<file path="src/rtl/uart_top_ctrl.sv">
// uart_top_ctrl: register-mapped UART with a per-frame check field.
// Frames carry an even-parity bit by default. Define UART_CRC_EN to compile in
// the CRC-8 frame mode (poly 0x07), selected through CFG.MODE.
// Register map: 0 CFG, 1 CMD, 2 TXDATA, 3 RXDATA, 4 STATUS.
module uart_top_ctrl (
  input  logic        clk,
  input  logic        rst,
  input  logic        rx_i,
  output logic        tx_o,
  output logic        rx_int_o,
  output logic        tx_int_o,
  output logic        err_int_o,
  input  logic        cfg_cs_i,
  input  logic        cfg_we_i,
  input  logic [4:0]  cfg_addr_i,
  input  logic [31:0] cfg_data_i,
  output logic [31:0] cfg_data_o
);

  localparam logic [4:0] A_CFG = 5'd0, A_CMD = 5'd1, A_TXD = 5'd2, A_RXD = 5'd3, A_STAT = 5'd4;

  typedef enum logic [2:0] {RX_IDLE, RX_START, RX_DATA, RX_CHECK, RX_STOP} rx_state_t;
  typedef enum logic {TX_IDLE, TX_SEND} tx_state_t;

  // host-visible registers
  logic [15:0] div_q;
  logic        rx_en_q, tx_en_q, mode_q;
  logic [7:0]  txdata_q, rxdata_q;
  logic        last_err_q;
  logic [31:0] rd_data;
  logic        unused_bits;

  // receiver
  rx_state_t   rx_state;
  logic        rx_s1, rx_s2, rx_s3;
  logic [15:0] rx_div, rx_cnt, rx_half_m1;
  logic [16:0] rx_half;
  logic [2:0]  rx_bit, rx_last;
  logic [7:0]  rx_data, rx_chk;
  logic        rx_tick, rx_bad;

  // transmitter
  tx_state_t   tx_state;
  logic [15:0] tx_div, tx_cnt;
  logic [16:0] tx_sh;
  logic [4:0]  tx_left;
  logic        tx_start;

`ifdef UART_CRC_EN
  logic        rx_mode;

  // MSB-first CRC-8, poly 0x07, init 0, no reflection, no final xor
  function automatic logic [7:0] crc8(input logic [7:0] d);
    logic [7:0] c;
    c = 8'h00;
    for (int i = 7; i >= 0; i--) begin
      if (c[7] ^ d[i]) c = {c[6:0], 1'b0} ^ 8'h07;
      else             c = {c[6:0], 1'b0};
    end
    return c;
  endfunction

  assign unused_bits = ^cfg_data_i[15:8];
  assign rx_last     = rx_mode ? 3'd7 : 3'd0;
`else
  // parity-only build: MODE is hard-wired to 0
  assign mode_q      = 1'b0;
  assign unused_bits = ^{cfg_data_i[15:8], cfg_data_i[0]};
  assign rx_last     = 3'd0;
`endif

  assign tx_start = cfg_cs_i && cfg_we_i && (cfg_addr_i == A_CMD) && cfg_data_i[0]
                    && tx_en_q && (tx_state == TX_IDLE);

  // host register writes; CMD is consumed directly by the TX FSM via tx_start
  always_ff @(posedge clk or posedge rst) begin
    if (rst) begin
      div_q    <= '0;
      rx_en_q  <= 1'b0;
      tx_en_q  <= 1'b0;
      txdata_q <= '0;
`ifdef UART_CRC_EN
      mode_q   <= 1'b0;
`endif
    end else if (cfg_cs_i && cfg_we_i) begin
      case (cfg_addr_i)
        A_CFG: begin
          div_q   <= cfg_data_i[31:16];
          rx_en_q <= cfg_data_i[2];
          tx_en_q <= cfg_data_i[1];
`ifdef UART_CRC_EN
          mode_q  <= cfg_data_i[0];
`endif
        end
        A_TXD:   txdata_q <= cfg_data_i[7:0];
        default: ;
      endcase
    end
  end

  // read mux; unmapped and write-only addresses read 0
  always_comb begin
    rd_data = '0;
    case (cfg_addr_i)
      A_CFG:   rd_data = {div_q, 13'd0, rx_en_q, tx_en_q, mode_q};
      A_TXD:   rd_data = {24'd0, txdata_q};
      A_RXD:   rd_data = {24'd0, rxdata_q};
      A_STAT:  rd_data = {29'd0, last_err_q, rx_state != RX_IDLE, tx_state != TX_IDLE};
      default: rd_data = '0;
    endcase
  end

  // registered read data, valid the cycle after a read strobe
  always_ff @(posedge clk or posedge rst) begin
    if (rst)                       cfg_data_o <= '0;
    else if (cfg_cs_i && !cfg_we_i) cfg_data_o <= rd_data;
    else                           cfg_data_o <= '0;
  end

  // two-flop synchronizer plus one delay stage for falling-edge detection
  always_ff @(posedge clk or posedge rst) begin
    if (rst) begin
      rx_s1 <= 1'b0;
      rx_s2 <= 1'b0;
      rx_s3 <= 1'b0;
    end else begin
      rx_s1 <= rx_i;
      rx_s2 <= rx_s1;
      rx_s3 <= rx_s2;
    end
  end

  // first sample lands mid start bit; DIV=0 degenerates to the next cycle
  assign rx_half    = ({1'b0, div_q} + 17'd1) >> 1;
  assign rx_half_m1 = (rx_half == 17'd0) ? 16'd0 : 16'(rx_half - 17'd1);
  assign rx_tick    = (rx_cnt == 16'd0);

  // frame check on the assembled byte and received check field
  always_comb begin
    rx_bad = (rx_chk[7] != ^rx_data);
`ifdef UART_CRC_EN
    if (rx_mode) rx_bad = (rx_chk != crc8(rx_data));
`endif
  end

  // RX FSM: DIV/MODE are latched at the start edge so CFG writes affect the next frame
  always_ff @(posedge clk or posedge rst) begin
    if (rst) begin
      rx_state   <= RX_IDLE;
      rx_div     <= '0;
      rx_cnt     <= '0;
      rx_bit     <= '0;
      rx_data    <= '0;
      rx_chk     <= '0;
      rxdata_q   <= '0;
      last_err_q <= 1'b0;
      rx_int_o   <= 1'b0;
      err_int_o  <= 1'b0;
`ifdef UART_CRC_EN
      rx_mode    <= 1'b0;
`endif
    end else begin
      rx_int_o  <= 1'b0;
      err_int_o <= 1'b0;
      if (rx_state != RX_IDLE) rx_cnt <= rx_tick ? rx_div : rx_cnt - 16'd1;
      case (rx_state)
        RX_IDLE: if (rx_en_q && rx_s3 && !rx_s2) begin
          rx_state <= RX_START;
          rx_cnt   <= rx_half_m1;
          rx_div   <= div_q;
          rx_bit   <= '0;
`ifdef UART_CRC_EN
          rx_mode  <= mode_q;
`endif
        end
        RX_START: if (rx_tick) rx_state <= rx_s2 ? RX_IDLE : RX_DATA;
        RX_DATA: if (rx_tick) begin
          rx_data <= {rx_s2, rx_data[7:1]};
          rx_bit  <= rx_bit + 3'd1;
          if (rx_bit == 3'd7) rx_state <= RX_CHECK;
        end
        RX_CHECK: if (rx_tick) begin
          rx_chk <= {rx_s2, rx_chk[7:1]};
          rx_bit <= rx_bit + 3'd1;
          if (rx_bit == rx_last) rx_state <= RX_STOP;
        end
        RX_STOP: if (rx_tick) begin
          rx_state <= RX_IDLE;
          if (!rx_s2 || rx_bad) begin
            err_int_o  <= 1'b1;
            last_err_q <= 1'b1;
          end else begin
            rx_int_o   <= 1'b1;
            rxdata_q   <= rx_data;
            last_err_q <= 1'b0;
          end
        end
        default: rx_state <= RX_IDLE;
      endcase
    end
  end

  // TX FSM: whole frame is composed at start and shifted out LSB first
  always_ff @(posedge clk or posedge rst) begin
    if (rst) begin
      tx_state <= TX_IDLE;
      tx_o     <= 1'b1;
      tx_int_o <= 1'b0;
      tx_div   <= '0;
      tx_cnt   <= '0;
      tx_sh    <= '0;
      tx_left  <= '0;
    end else begin
      tx_int_o <= 1'b0;
      case (tx_state)
        TX_IDLE: if (tx_start) begin
          tx_state <= TX_SEND;
          tx_o     <= 1'b0;
          tx_div   <= div_q;
          tx_cnt   <= div_q;
`ifdef UART_CRC_EN
          if (mode_q) begin
            tx_sh   <= {1'b1, crc8(txdata_q), txdata_q};
            tx_left <= 5'd17;
          end else begin
            tx_sh   <= {7'h7f, 1'b1, ^txdata_q, txdata_q};
            tx_left <= 5'd10;
          end
`else
          tx_sh   <= {7'h7f, 1'b1, ^txdata_q, txdata_q};
          tx_left <= 5'd10;
`endif
        end
        TX_SEND: begin
          if (tx_cnt != 16'd0) begin
            tx_cnt <= tx_cnt - 16'd1;
          end else if (tx_left == 5'd0) begin
            tx_state <= TX_IDLE;
            tx_o     <= 1'b1;
            tx_int_o <= 1'b1;
          end else begin
            tx_o    <= tx_sh[0];
            tx_sh   <= {1'b1, tx_sh[16:1]};
            tx_left <= tx_left - 5'd1;
            tx_cnt  <= tx_div;
          end
        end
        default: tx_state <= TX_IDLE;
      endcase
    end
  end

endmodule

</file>
<file path="config.mk">
export PLATFORM = asap7
export DESIGN_NAME = uart_top_ctrl
export DESIGN_NICKNAME = d
export VERILOG_FILES = /design/src/rtl/uart_top_ctrl.sv
export SDC_FILE = /design/constraint.sdc
export NUM_CORES = 1
export LEC_CHECK = 0
export ABC_CLOCK_PERIOD_IN_PS = 1446
export BUFFER_PORTS_ARGS = -buffer_cell BUFx2_ASAP7_75t_R
export CAP_MARGIN = 20
export CORE_ASPECT_RATIO = 1.2
export CORE_MARGIN = 1.2
export CORE_UTILIZATION = 27
export CORNER = BC
export CTS_CLUSTER_SIZE = 30
export DETAILED_ROUTE_END_ITERATION = 6
export GPL_TIMING_DRIVEN = 0
export PLACE_DENSITY = 0.48
export SLEW_MARGIN = 20
export SYNTH_ARGS = -nofsm -noshare
export SYNTH_HDL_FRONTEND = slang
export SYNTH_SLANG_ARGS = --single-unit
</file>
<file path="constraint.sdc">
# times in ps, capacitances in fF
create_clock -name clk -period 1446 [get_ports clk]
set_input_delay 361.5 -clock clk [delete_from_list [all_inputs] [get_ports clk]]
set_output_delay 361.5 -clock clk [all_outputs]
set_load 1 [all_outputs]
</file>
<file path="asap7_excerpts/config.mk">
# Some lines of asap7/config.mk
# The design's config.mk overrides what is set with ?=.
export DONT_USE_CELLS          = *x1p*_ASAP7* *xp*_ASAP7*
export DONT_USE_CELLS          += SDF* ICG*
export MIN_ROUTING_LAYER       ?= M2
export MIN_CLK_ROUTING_LAYER   ?= M4
export MAX_ROUTING_LAYER       ?= M7
</file>
<file path="asap7_excerpts/tech.lef">
# Some lines of asap7/lef/asap7_tech_1x_201209.lef
LAYER M1
  TYPE ROUTING ;
  DIRECTION VERTICAL ;
  PITCH 0.036 ;
  WIDTH 0.018 ;
END M1
LAYER M2
  TYPE ROUTING ;
  DIRECTION HORIZONTAL ;
  WIDTH 0.018 ;
  PITCH 0.045 0.036 ;
END M2
LAYER M3
  TYPE ROUTING ;
  DIRECTION VERTICAL ;
  PITCH 0.036 ;
  WIDTH 0.018 ;
END M3
LAYER M4
  TYPE ROUTING ;
  DIRECTION HORIZONTAL ;
  PITCH 0.048 ;
  WIDTH 0.024 ;
END M4
LAYER M5
  TYPE ROUTING ;
  DIRECTION VERTICAL ;
  PITCH 0.048 ;
  WIDTH 0.024 ;
END M5
LAYER M6
  TYPE ROUTING ;
  DIRECTION HORIZONTAL ;
  PITCH 0.064 ;
  WIDTH 0.032 ;
END M6
LAYER M7
  TYPE ROUTING ;
  DIRECTION VERTICAL ;
  PITCH 0.064 ;
  WIDTH 0.032 ;
  TYPE ROUTING ;
  DIRECTION VERTICAL ;
END M7
# Some lines of asap7/lef/asap7sc7p5t_28_R_1x_220121a.lef
SITE asap7sc7p5t
  CLASS CORE ;
  SIZE 0.054 BY 0.270 ;
END asap7sc7p5t
</file>
<file path="asap7_excerpts/setRC.tcl">
# Some lines of asap7/setRC.tcl
# Resistance in kohm and capacitance in fF, per um of wire. Final timing uses extracted values instead.
set_layer_rc -layer M2 -resistance 4.62311E-02 -capacitance 1.84542E-01
set_layer_rc -layer M3 -resistance 3.63251E-02 -capacitance 1.53955E-01
set_layer_rc -layer M4 -resistance 2.03083E-02 -capacitance 1.89434E-01
set_layer_rc -layer M5 -resistance 1.93005E-02 -capacitance 1.71593E-01
set_layer_rc -layer M6 -resistance 1.18619E-02 -capacitance 1.76146E-01
set_layer_rc -layer M7 -resistance 1.25311E-02 -capacitance 1.47030E-01
set_wire_rc -signal -resistance 3.23151E-02 -capacitance 1.73323E-01
set_wire_rc -clock -resistance 5.13971E-02 -capacitance 1.44549E-01
</file>
<file path="asap7_excerpts/cells.lib">
/* Parts of the Liberty data used for synthesis and timing (excerpt, values as in the source). It
   holds, for a selection of cell families, the type with the most total area after synthesis (run
   1). It also covers part of the worst setup path after synthesis (run 1). Delay tables are given
   for some arcs of that path, cut to the rows and columns near its slews and loads. Where several
   tables fit an arc's edges, the slowest sets its delay; tables that set no delay on this path are
   left out. The other tables are samples, cut to their first index points. All files have the units
   and conditions of the first. Other cells, attributes and tables are omitted. */
/* asap7/lib/NLDM/asap7sc7p5t_AO_RVT_FF_nldm_211120.lib.gz */
library (asap7sc7p5t_AO_RVT_FF_nldm_211120) {
  delay_model : table_lookup;
  capacitive_load_unit (1,ff);
  leakage_power_unit : "1pW";
  time_unit : "1ps";
  voltage_unit : "1V";
  nom_temperature : 0;
  nom_voltage : 0.77;
  operating_conditions (PVT_0P77V_0C) {
    process : 1;
    temperature : 0;
    voltage : 0.77;
  }
  cell (AOI21x1_ASAP7_75t_R) {
    area : 0.11664;
    leakage_power () {
      value : 80.7926;
    }
    pin (Y) {
      direction : output;
      function : "(!A1 * !B) + (!A2 * !B)";
    }
    pin (A1) {
      direction : input;
      capacitance : 1.23979;
    }
    pin (A2) {
      direction : input;
      capacitance : 1.08977;
    }
    pin (B) {
      direction : input;
      capacitance : 1.24162;
    }
  }
}
/* asap7/lib/NLDM/asap7sc7p5t_INVBUF_RVT_FF_nldm_220122.lib.gz */
library (asap7sc7p5t_INVBUF_RVT_FF_nldm_211120) {
  lu_table_template (delay_template_7x7_x1) {
    variable_1 : input_net_transition;
    variable_2 : total_output_net_capacitance;
  }
  cell (BUFx2_ASAP7_75t_R) {
    area : 0.0729;
    pin (Y) {
      direction : output;
      function : "A";
      timing () {
        related_pin : "A";
        timing_sense : positive_unate;
        timing_type : combinational;
        cell_fall (delay_template_7x7_x1) {
          index_1 ("5, 10, 20, 40");
          index_2 ("5.76, 11.52");
          values ( \
            "19.421, 26.363", \
            "21.0313, 27.9712", \
            "24.1683, 31.066", \
            "29.1814, 36.1697" \
          );
        }
      }
    }
    pin (A) {
      direction : input;
      capacitance : 0.577042;
    }
  }
}
/* asap7/lib/NLDM/asap7sc7p5t_OA_RVT_FF_nldm_211120.lib.gz */
library (asap7sc7p5t_OA_RVT_FF_nldm_211120) {
  lu_table_template (delay_template_7x7_x1) {
    variable_1 : input_net_transition;
    variable_2 : total_output_net_capacitance;
  }
  cell (OA21x2_ASAP7_75t_R) {
    area : 0.10206;
    leakage_power () {
      value : 118.393;
    }
    pin (Y) {
      direction : output;
      function : "(A1 * B) + (A2 * B)";
      timing () {
        related_pin : "B";
        timing_sense : positive_unate;
        timing_type : combinational;
        when : "(A1 * !A2)";
        cell_rise (delay_template_7x7_x1) {
          index_1 ("10, 20");
          index_2 ("1.44, 2.88, 5.76");
          values ( \
            "17.1387, 19.688, 24.067", \
            "18.9316, 21.4773, 25.8598" \
          );
        }
      }
    }
    pin (A1) {
      direction : input;
      capacitance : 0.618357;
    }
    pin (A2) {
      direction : input;
      capacitance : 0.64849;
    }
    pin (B) {
      direction : input;
      capacitance : 0.636321;
    }
  }
}
/* asap7/lib/NLDM/asap7sc7p5t_SIMPLE_RVT_FF_nldm_211120.lib.gz */
library (asap7sc7p5t_SIMPLE_RVT_FF_nldm_250407) {
  lu_table_template (delay_template_7x7) {
    variable_1 : input_net_transition;
    variable_2 : total_output_net_capacitance;
  }
  cell (NAND2x1_ASAP7_75t_R) {
    area : 0.08748;
    cell_leakage_power : 73.0228;
    leakage_power () {
      value : 73.0228;
    }
    pin (Y) {
      direction : output;
      function : "(!A) + (!B)";
      timing () {
        related_pin : "B";
        timing_sense : negative_unate;
        timing_type : combinational;
        cell_rise (delay_template_7x7) {
          index_1 ("10, 20, 40");
          index_2 ("0.72, 1.44");
          values ( \
            "7.80387, 9.91639", \
            "10.0462, 12.84", \
            "13.3297, 16.99" \
          );
        }
      }
    }
    pin (A) {
      direction : input;
      capacitance : 1.07898;
    }
    pin (B) {
      direction : input;
      capacitance : 1.08055;
    }
  }
  cell (OR2x2_ASAP7_75t_R) {
    area : 0.08748;
    pin (Y) {
      direction : output;
      function : "(A) + (B)";
      timing () {
        related_pin : "B";
        timing_sense : positive_unate;
        timing_type : combinational;
        cell_fall (delay_template_7x7) {
          index_1 ("10, 20");
          index_2 ("1.44, 2.88, 5.76");
          values ( \
            "17.7157, 20.1673, 24.2669", \
            "20.7449, 23.1828, 27.2918" \
          );
        }
      }
    }
    pin (A) {
      direction : input;
      capacitance : 0.574119;
    }
    pin (B) {
      direction : input;
      capacitance : 0.572042;
    }
  }
  cell (OR3x1_ASAP7_75t_R) {
    area : 0.08748;
    pin (Y) {
      direction : output;
      function : "(A) + (B) + (C)";
      timing () {
        related_pin : "C";
        timing_sense : positive_unate;
        timing_type : combinational;
        cell_fall (delay_template_7x7) {
          index_1 ("5, 10, 20, 40");
          index_2 ("1.44, 2.88, 5.76");
          values ( \
            "22.3152, 26.5745, 33.9556", \
            "23.1986, 27.4568, 34.8433", \
            "24.8895, 29.1497, 36.5426", \
            "27.5249, 31.9081, 39.4055" \
          );
        }
      }
    }
    pin (A) {
      direction : input;
      capacitance : 0.653695;
    }
    pin (B) {
      direction : input;
      capacitance : 0.613187;
    }
    pin (C) {
      direction : input;
      capacitance : 0.646268;
    }
  }
}
/* asap7/lib/NLDM/asap7sc7p5t_SEQ_RVT_FF_nldm_220123.lib */
library (asap7sc7p5t_SEQ_RVT_FF_nldm_220123) {
  power_lut_template (passive_power_template_7x1) {
    variable_1 : input_transition_time;
  }
  cell (DFFASRHQNx1_ASAP7_75t_R) {
    area : 0.37908;
    leakage_power () {
      value : 190.671;
    }
    pin (QN) {
      direction : output;
      function : "IQN";
    }
    pin (CLK) {
      direction : input;
      capacitance : 0.503152;
      internal_power () {
        when : "(!D * !RESETN * !SETN * !QN)";
        rise_power (passive_power_template_7x1) {
          index_1 ("5, 10");
          values ( \
            "0.3345, 0.32966" \
          );
        }
      }
    }
    pin (D) {
      direction : input;
      capacitance : 0.623429;
    }
    pin (RESETN) {
      direction : input;
      capacitance : 0.802909;
    }
    pin (SETN) {
      direction : input;
      capacitance : 1.16446;
    }
    ff (IQN,IQNN) {
      clear : "!SETN";
      clocked_on : "CLK";
      next_state : "!D";
      preset : "!RESETN";
    }
  }
}
</file>
The excerpt's cells in the synthesized netlist (run 1)
{ "synth_cells_by_type": {"columns": ["lib_cell", "count", "total_area_um2"], "rows": [
  ["DFFASRHQNx1", 168, 63.685],
  ["NAND2x1", 74, 6.474],
  ["AOI21x1", 54, 6.299],
  ["OA21x2", 52, 5.307],
  ["BUFx2", 44, 3.208],
  ["OR2x2", 21, 1.837],
  ["OR3x1", 12, 1.050],
  ["types not in the excerpt (38)", 442, 43.069],
  ["total", 867, 130.928]
]} }

Cell delays on the worst setup path before layout (run 1)
No wires, ideal clock.
{ "synth_launch": {"path_type": "input to register", "input_arrival_ps": 361.5} }
{ "synth_path_arcs": {"columns": ["lib_cell", "pins", "edges", "input_transition_ps", "output_load_fF", "arc_delay_ps", "out_arrival_ps"], "rows": [
  ["OR3x1", "C to Y", "fall to fall", 0.0, 2.96, 25.9, 387.4],
  ["OR3x1", "C to Y", "fall to fall", 19.3, 2.36, 27.5, 414.9],
  ["OR2x2", "B to Y", "fall to fall", 16.5, 0.58, 18.2, 433.1],
  ["BUFx2", "A to Y", "fall to fall", 6.0, 8.21, 22.7, 455.8],
  ["BUFx2", "A to Y", "fall to fall", 23.2, 10.81, 31.0, 486.8],
  ["NAND2x1", "B to Y", "fall to rise", 29.6, 0.64, 11.3, 498.1],
  ["OA21x2", "B to Y", "rise to rise", 13.9, 0.62, 16.4, 514.5]
]} }
{ "synth_capture": {"arrival_time_ps": 514.5, "required_time_ps": 1431.3, "slack_ps": 916.9} }

==> qor_table.md, run 1 <==
| Item | Reported |
|---|---|
| Clock tree from TritonCTS | done |
| Accumulated negative setup slack | 0 ps |
| Maximum root-to-sink buffer count | 2 |
| Count of different cell masters after synthesis | 45 |
| Unrepaired setup endpoints after global routing | no |
| Cell area after synthesis | 131 um2 |
| Crit Path Class | in -> reg |
| Final net count | 1,165 |
| Run status | completed |
| Cell area after layout | 156 um2 |
| Post-detailed-routing wire length | 3.00 mm |
| Wirelength per Cell | 2.29 um |
| Number of buffers inserted by port buffering | 60 |
| Clock transition at the registers of the reported paths | 11 ps |
| Fin. Hold Viols | 0 |
| Setup-failing EPs final | 0 |
| Critical path data arrival time | 555 ps |
| Number of slew-limit violations in the final report | 0 |
| Total CTS buffers | 17 |
| Area share of the largest cell type after synthesis | 0.486 |
| Area taken by flip-flops and latches | 63.7 um2 |
| Largest cells by area after synthesis | DFFASRHQNx1_ASAP7_75t_R 49%, NAND2x1_ASAP7_75t_R 4.9%, AOI21x1_ASAP7_75t_R 4.8%, OA21x2_ASAP7_75t_R 4.1%, XNOR2x2_ASAP7_75t_R 4.0% |
| Root cell of the clock tree | BUFx8_ASAP7_75t_R |
| Most numerous cell in the Yosys netlist | DFFASRHQNx1_ASAP7_75t_R |
| Worst Max-Slew Pin Slew | 127 ps |
| Post-cts repair resize count | 0 |
| Average cell area after synthesis | 0.151 um2 |
| Cells after Synth | 867 |
| Chip width | 22.5 um |
| Number of violations of the max-capacitance limit | 0 |
| Max-slew headroom at the worst pin | 0.604 |
| CTS H-Tree Depth | 4 |
| Via count of the routed design | 8,835 |
| Startpoint types | input port |
| Die Ht | 26.5 um |
| Static leakage power | 0.0860 uW |
| Number of global-route vias before repair | 7,949 |
| Remaining global-route overflow | 0 |
| Wire length of the first global-routing pass | 4.52 mm |
| Clock latency on the worst-skew pair | 63 ps |
| Warnings from Yosys | 1 |
| First drt pass iteration count | 4 |
| Iteration-0 DRC Markers | 257 |
| Crit path time final | 515 ps |
| Cell accounting for the most synthesized area | DFFASRHQNx1_ASAP7_75t_R |
| Area used by multi-input combinational logic | 58.0 um2 |
| Initial core utilization | 0.275 |
| Largest voltage drop on the vdd net | 0.00116 V |
| Total clock sinks | 168 |
| Hold/Removal Path Class | reg -> reg |
| Flops & latches, synth | 168 |
| Most frequent cells after synthesis | 168 x DFFASRHQNx1_ASAP7_75t_R, 94 x INVx1_ASAP7_75t_R, 74 x NAND2x1_ASAP7_75t_R |
| Achievable clock frequency | 1940 MHz |
| Fraction of layout cells with a size suffix above 1 | 0.311 |
| Antenna fix cells | 0 |
| Cts hold-fix bufs | 0 |
| Die ar. | 597 um2 |
| Power density over the cells | 3000 nW/um2 |
| Half-perimeter wire length of the detailed placement result | 2.19 mm |
| Worst clock skew on the final layout | 8.13 ps |
| Drc violations | 0 |
| Via density per instance | 6.73 |
| Boundary pin count | 78 |
| Standard cell area after detailed placement | 149 um2 |
| Fill cell instance count of the final layout | 2,251 |
| Highest fanout seen on the critical path | 10 |
| CP required | 1487 ps |
| Period Utilization, post-route | 0.356 |
| GRT Util Overall | 0.0613 |
| Sequential cell area fraction in the yosys report | 0.486 |
| Nature of the critical path endpoint | register |
| Placer Congestion | 0.528 |
| Antenna-violating nets left | 0 |
| Layout overhead on the synthesized area | 19.3% |
| Maximum number of pins on one net before global-route repair | 45 |
| Top_reg_cell synth | DFFASRHQNx1_ASAP7_75t_R |
| Number of cell rows | 88 |
| Setup Buffers After CTS | 0 |
| Core area | 476 um2 |
| Asr flop ratio synth | 1.00 |
==> per-stage QoR <==
step | std cells | worst slack (ps) | total power [uW] | hold WS [ps] | utilization
4_1_cts | 1312 | 935 | 472 | 27.0 | 0.328
3_5_place_dp | 1280 | 875 | 269 | 31.8 | 0.313
6_report | 1312 | 931 | 468 | 28.8 | 0.328
5_1_grt | 1312 | 929 | 482 | 30.5 | 0.328
2_1_floorplan | 1041 | 649 | 256 | 30.8 | -
3_3_place_gp | 1277 | 494 | 269 | 31.3 | 0.311
==> layout make-up <==
type / count / share of cell area
plain buffers: 60 / 0.0319
clock buffers: 21 / 0.0375
clock inverters: 11 / 0.00812
inverters: 95 / 0.0269
multi-input cells: 542 / 0.371
flip-flops and latches: 168 / 0.408
well taps: 176 / 0.0329
tie cells: 176 / 0.0493
repair buffers: 63 / 0.0342
==> final timing paths <==
kind                       slack (ps)  cells after the start           from         to
setup / recovery                  931                      8  cfg_addr_i[4]   div_q[1]
hold / removal                     29                      1          rx_s1      rx_s2
setup reg to reg                 1181                      9       div_q[5]  rx_cnt[0]
hold reg to reg                    29                      1          rx_s1      rx_s2
max in group asynchronous        1017                      3            rst       tx_o
min in group asynchronous         311                      2            rst      rx_s1
==> report_power, final <==
group          leakage [uW]  switching [uW]  internal (uW)
logic                0.0602            46.1           56.0
registers            0.0191            15.3            148
clock network       0.00666            82.1            120
total                0.0860             144            325
==> metal layers <==
layer	part of all wire	vias to the layer above	routed length [um]	track usage
M3	0.52	329	1560	0.129
M6	0.00067	0	2	0
M2	0.40	5183	1190	0.136
M5	0.030	2	90	0.0198
M7	0	-	0	0
M1	-	3254	-	-
M4	0.050	67	151	0.0131
==> cells in the final DEF, fill, tap and decap left out, types with 17 or more instances in the layout <==
| cell type | count |
|---|---|
| DFFASRHQNx1_ASAP7_75t_R | 168 |
| AOI21x1_ASAP7_75t_R | 54 |
| XNOR2x2_ASAP7_75t_R | 33 |
| AO21x1_ASAP7_75t_R | 58 |
| BUFx2_ASAP7_75t_R | 106 |
| OR2x2_ASAP7_75t_R | 21 |
| OA21x2_ASAP7_75t_R | 52 |
| INVx1_ASAP7_75t_R | 93 |
| BUFx16f_ASAP7_75t_R | 19 |
| AND2x2_ASAP7_75t_R | 47 |
| TIEHIx1_ASAP7_75t_R | 168 |
| NOR2x1_ASAP7_75t_R | 33 |
| OA211x2_ASAP7_75t_R | 17 |
| NAND2x1_ASAP7_75t_R | 74 |
| AND3x1_ASAP7_75t_R | 37 |
==> logic make-up (layout without fill, tap and decap cells) <==
logic type	count (synthesis)	after routing	synth area share
AND/OR/NAND/NOR	254	254	0.178
AO/OA/AOI/OAI	247	247	0.215
flip-flops	168	168	0.486
buffers and inverters	155	250	0.0699
XOR/XNOR	41	41	0.0502
other	2	176	0.000668
==> worst max-delay path: stages <==
cell	delay [ps]
BUFx2_ASAP7_75t_R	14
OR3x1_ASAP7_75t_R	30
OR3x1_ASAP7_75t_R	29
OR2x2_ASAP7_75t_R	19
BUFx2_ASAP7_75t_R	24
BUFx2_ASAP7_75t_R	37
NAND2x1_ASAP7_75t_R	14
OA21x2_ASAP7_75t_R	17
==> state kept, by name, summed over array words and instances (netlist names), 3 cells and up <==
name and flops:
rx_data 8, tx_cnt 16, txdata_q 8, cfg_data_o 24
rx_cnt 16, tx_sh 17, rx_div 16, tx_left 5
tx_div 16, rxdata_q 8, div_q 16, rx_state 3
rx_bit 3
(Power assumes the default switching activity.)
==> run 2, diff against run 1 <==
--- a/config.mk
+++ b/config.mk
@@ -5,7 +5,7 @@
 export SDC_FILE = /design/constraint.sdc
 export NUM_CORES = 1
 export LEC_CHECK = 0
-export ABC_CLOCK_PERIOD_IN_PS = 1446
+export ABC_CLOCK_PERIOD_IN_PS = 436
 export BUFFER_PORTS_ARGS = -buffer_cell BUFx2_ASAP7_75t_R
 export CAP_MARGIN = 20
 export CORE_ASPECT_RATIO = 1.2
@@ -15,7 +15,7 @@
 export CTS_CLUSTER_SIZE = 30
 export DETAILED_ROUTE_END_ITERATION = 6
 export GPL_TIMING_DRIVEN = 0
-export PLACE_DENSITY = 0.48
+export PLACE_DENSITY = 0.5
 export SLEW_MARGIN = 20
 export SYNTH_ARGS = -nofsm -noshare
 export SYNTH_HDL_FRONTEND = slang
==> constraint.sdc (replaced) <==
# times in ps, capacitances in fF
create_clock -name clk -period 436 [get_ports clk]
set_input_delay 109 -clock clk [delete_from_list [all_inputs] [get_ports clk]]
set_output_delay 109 -clock clk [all_outputs]
set_load 1 [all_outputs]
==> run 2 against run 1 <==
Against the previous run: cell area about the same; via count fell by 1.1%; final cell count stayed put; largest cell class unchanged; sequential power increased to 3.3 times the previous value; largest power group unchanged; critical path depth down 2; non-clock buffer count did not move; clock skew fell by 1.1 ps; global-route usage about the same; combinational power grew to 3.3 times the previous value; wire length shrank 1.0%; hold slack better by 1.7 ps; sequential cell count unchanged.
==> qor_table.md, run 2 (same netlist as run 1, synthesis figures left out) <==
| Item | Reported | Change |
|---|---|---|
| M3 routed WL | 1.51 mm | was 1.56 mm |
| Power density over the cells | 9890 nW/um2 | was 3000 nW/um2 |
| Iteration-0 DRC Markers | 241 | was 257 |
| Most frequent cells in the layout | 168 x DFFASRHQNx1_ASAP7_75t_R, 168 x TIEHIx1_ASAP7_75t_R, 106 x BUFx2_ASAP7_75t_R | unchanged |
| Unrepaired setup endpoints after global routing | no | unchanged |
| Layout overhead on the synthesized area | 19.2% | was 19.3% |
| Max-slew headroom at the worst pin | 0.461 | was 0.604 |
| Drc violations | 0 | unchanged |
| Min-Delay Path Depth | 1 | unchanged |
| Area used by multi-input combinational logic | 58.0 um2 | unchanged |
| Crit path time final | 267 ps |  |
| Cts hold-fix bufs | 0 | unchanged |
| Wire length of the first global-routing pass | 4.54 mm | was 4.52 mm |
| Initial core utilization | 0.275 | unchanged |
| M2 usage | 0.142 | was 0.136 |
| Fill cell instance count of the final layout | 2,275 | was 2,251 |
| Number of buffers inserted by port buffering | 60 | unchanged |
| Setup Buffers After CTS | 0 | unchanged |
| Setup-failing EPs final | 0 | unchanged |
| Placer Congestion | 0.527 | was 0.528 |
| Setup slack after placement | 119 ps | was 875 ps |
| First drt pass iteration count | 4 | unchanged |
| Maximum root-to-sink buffer count | 2 | unchanged |
| Busiest grt layer | M2 | unchanged |
| Worst Hold Margin | 30.5 ps | was 28.8 ps |
| Post-detailed-routing wire length | 2.97 mm | was 3.00 mm |
| Post-route worst setup slack | 169 ps | was 931 ps |
| Clock transition at the registers of the reported paths | 11 ps | about the same |
| Die ar. | 597 um2 | unchanged |
| Half-perimeter wire length of the detailed placement result | 2.15 mm | was 2.19 mm |
| Clock latency on the worst-skew pair | 63 ps | about the same |
| Clock tree from TritonCTS | done | unchanged |
| Worst clock skew on the final layout | 7.00 ps | was 8.13 ps |
| CTS H-Tree Depth | 4 | unchanged |
| Wirelength per Cell | 2.26 um | was 2.29 um |
| Largest registers | cfg_data_o: 24 flops, tx_sh: 17 flops | unchanged |
| Antenna fix cells | 0 | unchanged |
| Die Ht | 26.5 um | unchanged |
| Fin. Hold Viols | 0 | unchanged |
| Post-layout power | 1540 uW | was 468 uW |
| Critical path data arrival time | 312 ps | was 555 ps |
| M4 track demand over resource in global routing | 0.0178 | was 0.0131 |
| Achievable clock frequency | 3740 MHz |  |
| Fraction of layout cells with a size suffix above 1 | 0.311 | unchanged |
| CP required | 480 ps | was 1487 ps |
| GRT Util Overall | 0.0609 | was 0.0613 |
| Remaining global-route overflow | 0 | unchanged |
| Maximum number of pins on one net before global-route repair | 67 | was 45 |
| Highest fanout seen on the critical path | 9 | was 10 |
| Boundary pin count | 78 | unchanged |
| Utilization after layout | 0.328 | about the same |
| Root cell of the clock tree | BUFx8_ASAP7_75t_R | unchanged |
| Reg-to-reg setup timing slack | 169 ps | was 1181 ps |
| Period Utilization, post-route | 0.613 |  |
| Hold/Removal Path Class | reg -> reg | unchanged |
| Static leakage power | 0.0858 uW | was 0.0860 uW |
| Number of cell rows | 88 | unchanged |
| M3 layer usage reported by global route | 0.124 | was 0.129 |
| Worst Max-Slew Pin Slew | 173 ps | was 127 ps |
| Core area | 476 um2 | unchanged |
| Number of slew-limit violations in the final report | 0 | unchanged |
| Reg-to-reg critical path startpoint | rx_cnt[0] | was div_q[5] |
| Largest voltage drop on the vdd net | 0.00423 V | was 0.00116 V |
| R2r worst-path depth | 6 | was 9 |
| Area taken by flip-flops and latches | 63.7 um2 | unchanged |
| Source of the critical timing path | rx_cnt[0] | was cfg_addr_i[4] |
| Most flops, register | cfg_data_o | unchanged |
| Via density per instance | 6.66 | was 6.73 |
| Number of violations of the max-capacitance limit | 0 | unchanged |
| Number of flip-flops under the largest register name | 24 | unchanged |
| Sum of M4 wire segment lengths after detailed routing | 177 um | was 151 um |
| Accumulated negative setup slack | 0 ps | unchanged |
| Startpoint types | register | was input port |
| Run status | completed | unchanged |
| Final net count | 1,165 | unchanged |
| Crit Path Class | reg -> reg | was in -> reg |
| Total clock sinks | 168 | unchanged |
| Post-cts repair resize count | 0 | unchanged |
| M2 wire length | 1.23 mm | was 1.19 mm |
| Chip width | 22.5 um | unchanged |
| Antenna-violating nets left | 0 | unchanged |
| Origin of the worst min-delay path | rx_s1 | unchanged |
| Number of global-route vias before repair | 7,954 | was 7,949 |
| Nature of the critical path endpoint | register | unchanged |
| Via count of the routed design | 8,734 | was 8,835 |
| Total CTS buffers | 17 | unchanged |
-- run 2: changes by cell type in the layout (fill, tap and decap cells not counted) --
| cell | delta |
|---|---|
| INVx3_ASAP7_75t_R | +2 |
| INVx5_ASAP7_75t_R | +2 |
| BUFx8_ASAP7_75t_R | -1 |
| CKINVDCx6p67_ASAP7_75t_R | -1 |
| CKINVDCx5p33_ASAP7_75t_R | +1 |
| INVx4_ASAP7_75t_R | -3 |
-- run 2: layout make-up --
class,instances,area share
Multi-Input combinational cell,542,0.372
Sequential cell,168,0.408
Timing Repair Buffer,63,0.0342
Inverter,95,0.0271
Tap cell,176,0.0329
Tie cell,176,0.0493
Clock inverter,12,0.00832
Buffer,60,0.0320
Clock buffer,20,0.0364
-- run 2: stage by stage --
step                area [um2]  instances
finish                     156       1312
global placement           148       1277
floorplan                  139       1041
global route               156       1312
detailed placement         149       1280
CTS                        156       1312
-- run 2: path summary, 6_finish.rpt --
path,endpoint
max,rxdata_q[6]
min,rx_s2
max reg2reg,rxdata_q[6]
min reg2reg,rx_s2
max in group asynchronous,cfg_data_o[17]
min in group asynchronous,rx_s1
-- run 2: layer usage --
| metal | vias up | part of all wire |
|---|---|---|
| M6 | 0 | 0 |
| M2 | 5120 | 0.41 |
| M5 | 0 | 0.016 |
| M1 | 3254 | - |
| M7 | - | 0 |
| M4 | 46 | 0.060 |
| M3 | 314 | 0.51 |
-- run 2: report_power, final --
part           switching (uW)  internal (uW)  leakage, uW
Combinational             152            186       0.0602
Clock                     272            389      0.00651
Sequential               51.8            492       0.0191
Total                     476           1070       0.0858
-- run 2: critical path, cell delays in order (launching register included) --
cell and delay, ps:
DFFASRHQNx1_ASAP7_75t_R 55, AND5x1_ASAP7_75t_R 51, AND4x1_ASAP7_75t_R 44, AND3x1_ASAP7_75t_R 23, BUFx2_ASAP7_75t_R 22, NAND2x1_ASAP7_75t_R 31, AOI21x1_ASAP7_75t_R 15
==> run 3, diff against run 2 <==
--- a/config.mk
+++ b/config.mk
@@ -5,7 +5,7 @@
 export SDC_FILE = /design/constraint.sdc
 export NUM_CORES = 1
 export LEC_CHECK = 0
-export ABC_CLOCK_PERIOD_IN_PS = 436
+export ABC_CLOCK_PERIOD_IN_PS = 280
 export BUFFER_PORTS_ARGS = -buffer_cell BUFx2_ASAP7_75t_R
 export CAP_MARGIN = 20
 export CORE_ASPECT_RATIO = 1.2
@@ -15,7 +15,7 @@
 export CTS_CLUSTER_SIZE = 30
 export DETAILED_ROUTE_END_ITERATION = 6
 export GPL_TIMING_DRIVEN = 0
-export PLACE_DENSITY = 0.5
+export PLACE_DENSITY = 0.48
 export SLEW_MARGIN = 20
 export SYNTH_ARGS = -nofsm -noshare
 export SYNTH_HDL_FRONTEND = slang
==> constraint.sdc (replaced) <==
# times in ps, capacitances in fF
create_clock -name clk -period 280 [get_ports clk]
set_input_delay 70 -clock clk [delete_from_list [all_inputs] [get_ports clk]]
set_output_delay 70 -clock clk [all_outputs]
set_load 1 [all_outputs]
==> run 3 against run 2 <==
Against the previous run: highest routed layer unchanged; worst setup slack got worse by 160 ps; critical endpoint is now rxdata_q[2]; global-route usage is essentially flat; clock power increased by 60%; sequential cell count unchanged.
==> qor_table.md, run 3 (same netlist as run 1, synthesis figures left out) <==
| Item | Reported | Change |
|---|---|---|
| Design internal power | 1690 uW | was 1070 uW |
| Utilization after layout | 0.328 | about the same |
| Antenna-violating nets left | 0 | unchanged |
| Clock latency on the worst-skew pair | 62 ps | was 63 ps |
| Highest fanout seen on the critical path | 9 | unchanged |
| Worst Max-Slew Pin Slew | 129 ps | was 173 ps |
| Fraction of layout cells with a size suffix above 1 | 0.310 | was 0.311 |
| Number of slew-limit violations in the final report | 0 | unchanged |
| Nature of the critical path endpoint | register | unchanged |
| Sum of M4 wire segment lengths after detailed routing | 162 um | was 177 um |
| Net Sw Power | 738 uW | was 476 uW |
| Chip width | 22.5 um | unchanged |
| Logic gate share of total power | 0.216 | was 0.219 |
| CTS H-Tree Depth | 4 | unchanged |
| Unrepaired setup endpoints after global routing | no | unchanged |
| Drc violations | 0 | unchanged |
| Crit path time final | 268 ps | was 267 ps |
| Net switching fraction of the power | 0.303 | was 0.309 |
| Largest voltage drop on the vdd net | 0.00567 V | was 0.00423 V |
| Power density over the cells | 15,600 nW/um2 | was 9890 nW/um2 |
| Most flops, register | cfg_data_o | unchanged |
| Half-perimeter wire length of the detailed placement result | 2.17 mm | was 2.15 mm |
| Number of violations of the max-capacitance limit | 0 | unchanged |
| Layout overhead on the synthesized area | 19.2% | about the same |
| Maximum root-to-sink buffer count | 2 | unchanged |
| Number of cell rows | 88 | unchanged |
| Period Utilization, post-route | 0.956 | was 0.613 |
| Setup-failing EPs final | 0 | unchanged |
| First drt pass iteration count | 4 | unchanged |
| Hold/Removal Path Class | in -> reg | was reg -> reg |
| Via density per instance | 6.70 | was 6.66 |
| Startpoint types | register | unchanged |
| Wirelength per Cell | 2.27 um | was 2.26 um |
| Total CTS buffers | 17 | unchanged |
| Maximum number of pins on one net before global-route repair | 69 | was 67 |
| M2 wire length | 1.18 mm | was 1.23 mm |
| Placer Congestion | 0.530 | was 0.527 |
| Standard cell area after detailed placement | 149 um2 | about the same |
| Die ar. | 597 um2 | unchanged |
| Fill cell instance count of the final layout | 2,270 | was 2,275 |
| Setup Buffers After CTS | 0 | unchanged |
| Relative contribution of the clock network to total power | 0.436 | was 0.429 |
| Post-detailed-routing wire length | 2.98 mm | was 2.97 mm |
| Antenna fix cells | 0 | unchanged |
| Static leakage power | 0.0858 uW | about the same |
| Initial core utilization | 0.275 | unchanged |
| Largest registers | cfg_data_o: 24 flops, tx_sh: 17 flops | unchanged |
| Cts hold-fix bufs | 0 | unchanged |
| Critical path data arrival time | 312 ps | about the same |
| Total clock sinks | 168 | unchanged |
| Number of global-route vias before repair | 7,917 | was 7,954 |
| Root cell of the clock tree | BUFx8_ASAP7_75t_R | unchanged |
| GRT Util Overall | 0.0611 | was 0.0609 |
| Clock transition at the registers of the reported paths | 11 ps | about the same |
| Worst clock skew on the final layout | 6.80 ps | was 7.00 ps |
| Post-cts repair resize count | 0 | unchanged |
| Reg-to-reg setup timing slack | 12 ps | was 169 ps |
| Via count of the routed design | 8,778 | was 8,734 |
| Power share of the sequential group | 0.348 | was 0.352 |
| Accumulated negative setup slack | 0 ps | unchanged |
| Max-slew headroom at the worst pin | 0.596 | was 0.461 |
| Cell area after layout | 156 um2 | about the same |
| Post-layout power | 2430 uW | was 1540 uW |
| CP required | 324 ps | was 480 ps |
| Die Ht | 26.5 um | unchanged |
| Clock tree from TritonCTS | done | unchanged |
| Top Metal Used | M5 | unchanged |
| Most frequent cells in the layout | 168 x DFFASRHQNx1_ASAP7_75t_R, 168 x TIEHIx1_ASAP7_75t_R, 105 x BUFx2_ASAP7_75t_R | was 168 x DFFASRHQNx1_ASAP7_75t_R, 168 x TIEHIx1_ASAP7_75t_R, 106 x BUFx2_ASAP7_75t_R |
| Iteration-0 DRC Markers | 213 | was 241 |
| Achievable clock frequency | 3740 MHz | about the same |
| Number of buffers inserted by port buffering | 60 | unchanged |
| Boundary pin count | 78 | unchanged |
| Final net count | 1,164 | was 1,165 |
| Crit Path Class | reg -> reg | unchanged |
| Fin. Hold Viols | 0 | unchanged |
| Wire length of the first global-routing pass | 4.51 mm | was 4.54 mm |
| Core area | 476 um2 | unchanged |
| Remaining global-route overflow | 0 | unchanged |
| Run status | completed | unchanged |
| M3 routed WL | 1.55 mm | was 1.51 mm |
| Number of flip-flops under the largest register name | 24 | unchanged |
[run 3: through the flow]
| step | setup WS, ps | std cells | hold WS [ps] |
|---|---|---|---|
| 6_report | 12.3 | 1311 | 5.66 |
| 5_1_grt | 4.74 | 1311 | 2.62 |
| 4_1_cts | 13.5 | 1311 | 2.61 |
| 3_5_place_dp | 0.623 | 1279 | 31.3 |
| 3_3_place_gp | -16.6 | 1277 | 31.3 |
| 2_1_floorplan | 42.4 | 1041 | 30.8 |
[run 3: layout make-up]
cell class | instances | area, um2 | area share
clock buffer | 21 | 6.02 | 0.0386
timing repair buffer | 62 | 5.02 | 0.0321
tap | 176 | 5.13 | 0.0329
multi-input combinational | 542 | 58.0 | 0.372
sequential | 168 | 63.7 | 0.408
tie | 176 | 7.70 | 0.0493
clock inverter | 11 | 1.25 | 0.00804
buffer | 60 | 4.99 | 0.0320
inverter | 95 | 4.23 | 0.0271
[run 3: per-layer routing]
layer / global-route usage / vias to the layer above
M2: 0.134 / 5131
M3: 0.128 / 334
M6: 0 / 0
M7: 0 / -
M1: - / 3252
M4: 0.0157 / 61
M5: 0.0190 / 0
[run 3: power by group through the flow]
stage / Clock (uW) / Combinational (uW) / Sequential, uW
after floorplan: 0 / 465 / 852
after global placement: 0 / 519 / 864
after detailed placement: 0 / 526 / 859
after CTS: 1080 / 526 / 846
after global routing: 1110 / 550 / 851
final: 1060 / 525 / 846
[run 3: critical path, cell delays in order (launching register included)]
cell and delay (ps):
DFFASRHQNx1_ASAP7_75t_R 55, AND5x1_ASAP7_75t_R 51, AND4x1_ASAP7_75t_R 44, AND3x1_ASAP7_75t_R 23
BUFx2_ASAP7_75t_R 22, NAND2x1_ASAP7_75t_R 32, AOI21x1_ASAP7_75t_R 15
[run 3: path summary, 6_finish.rpt]
check / from / endpoint / cells past startpoint
min in group asynchronous: rst / cfg_data_o[1] / 2
min: rx_i / rx_s1 / 1
min reg2reg: rx_s1 / rx_s2 / 1
max in group asynchronous: rst / div_q[13] / 4
max reg2reg: rx_cnt[0] / rxdata_q[2] / 6
max: rx_cnt[0] / rxdata_q[2] / 6
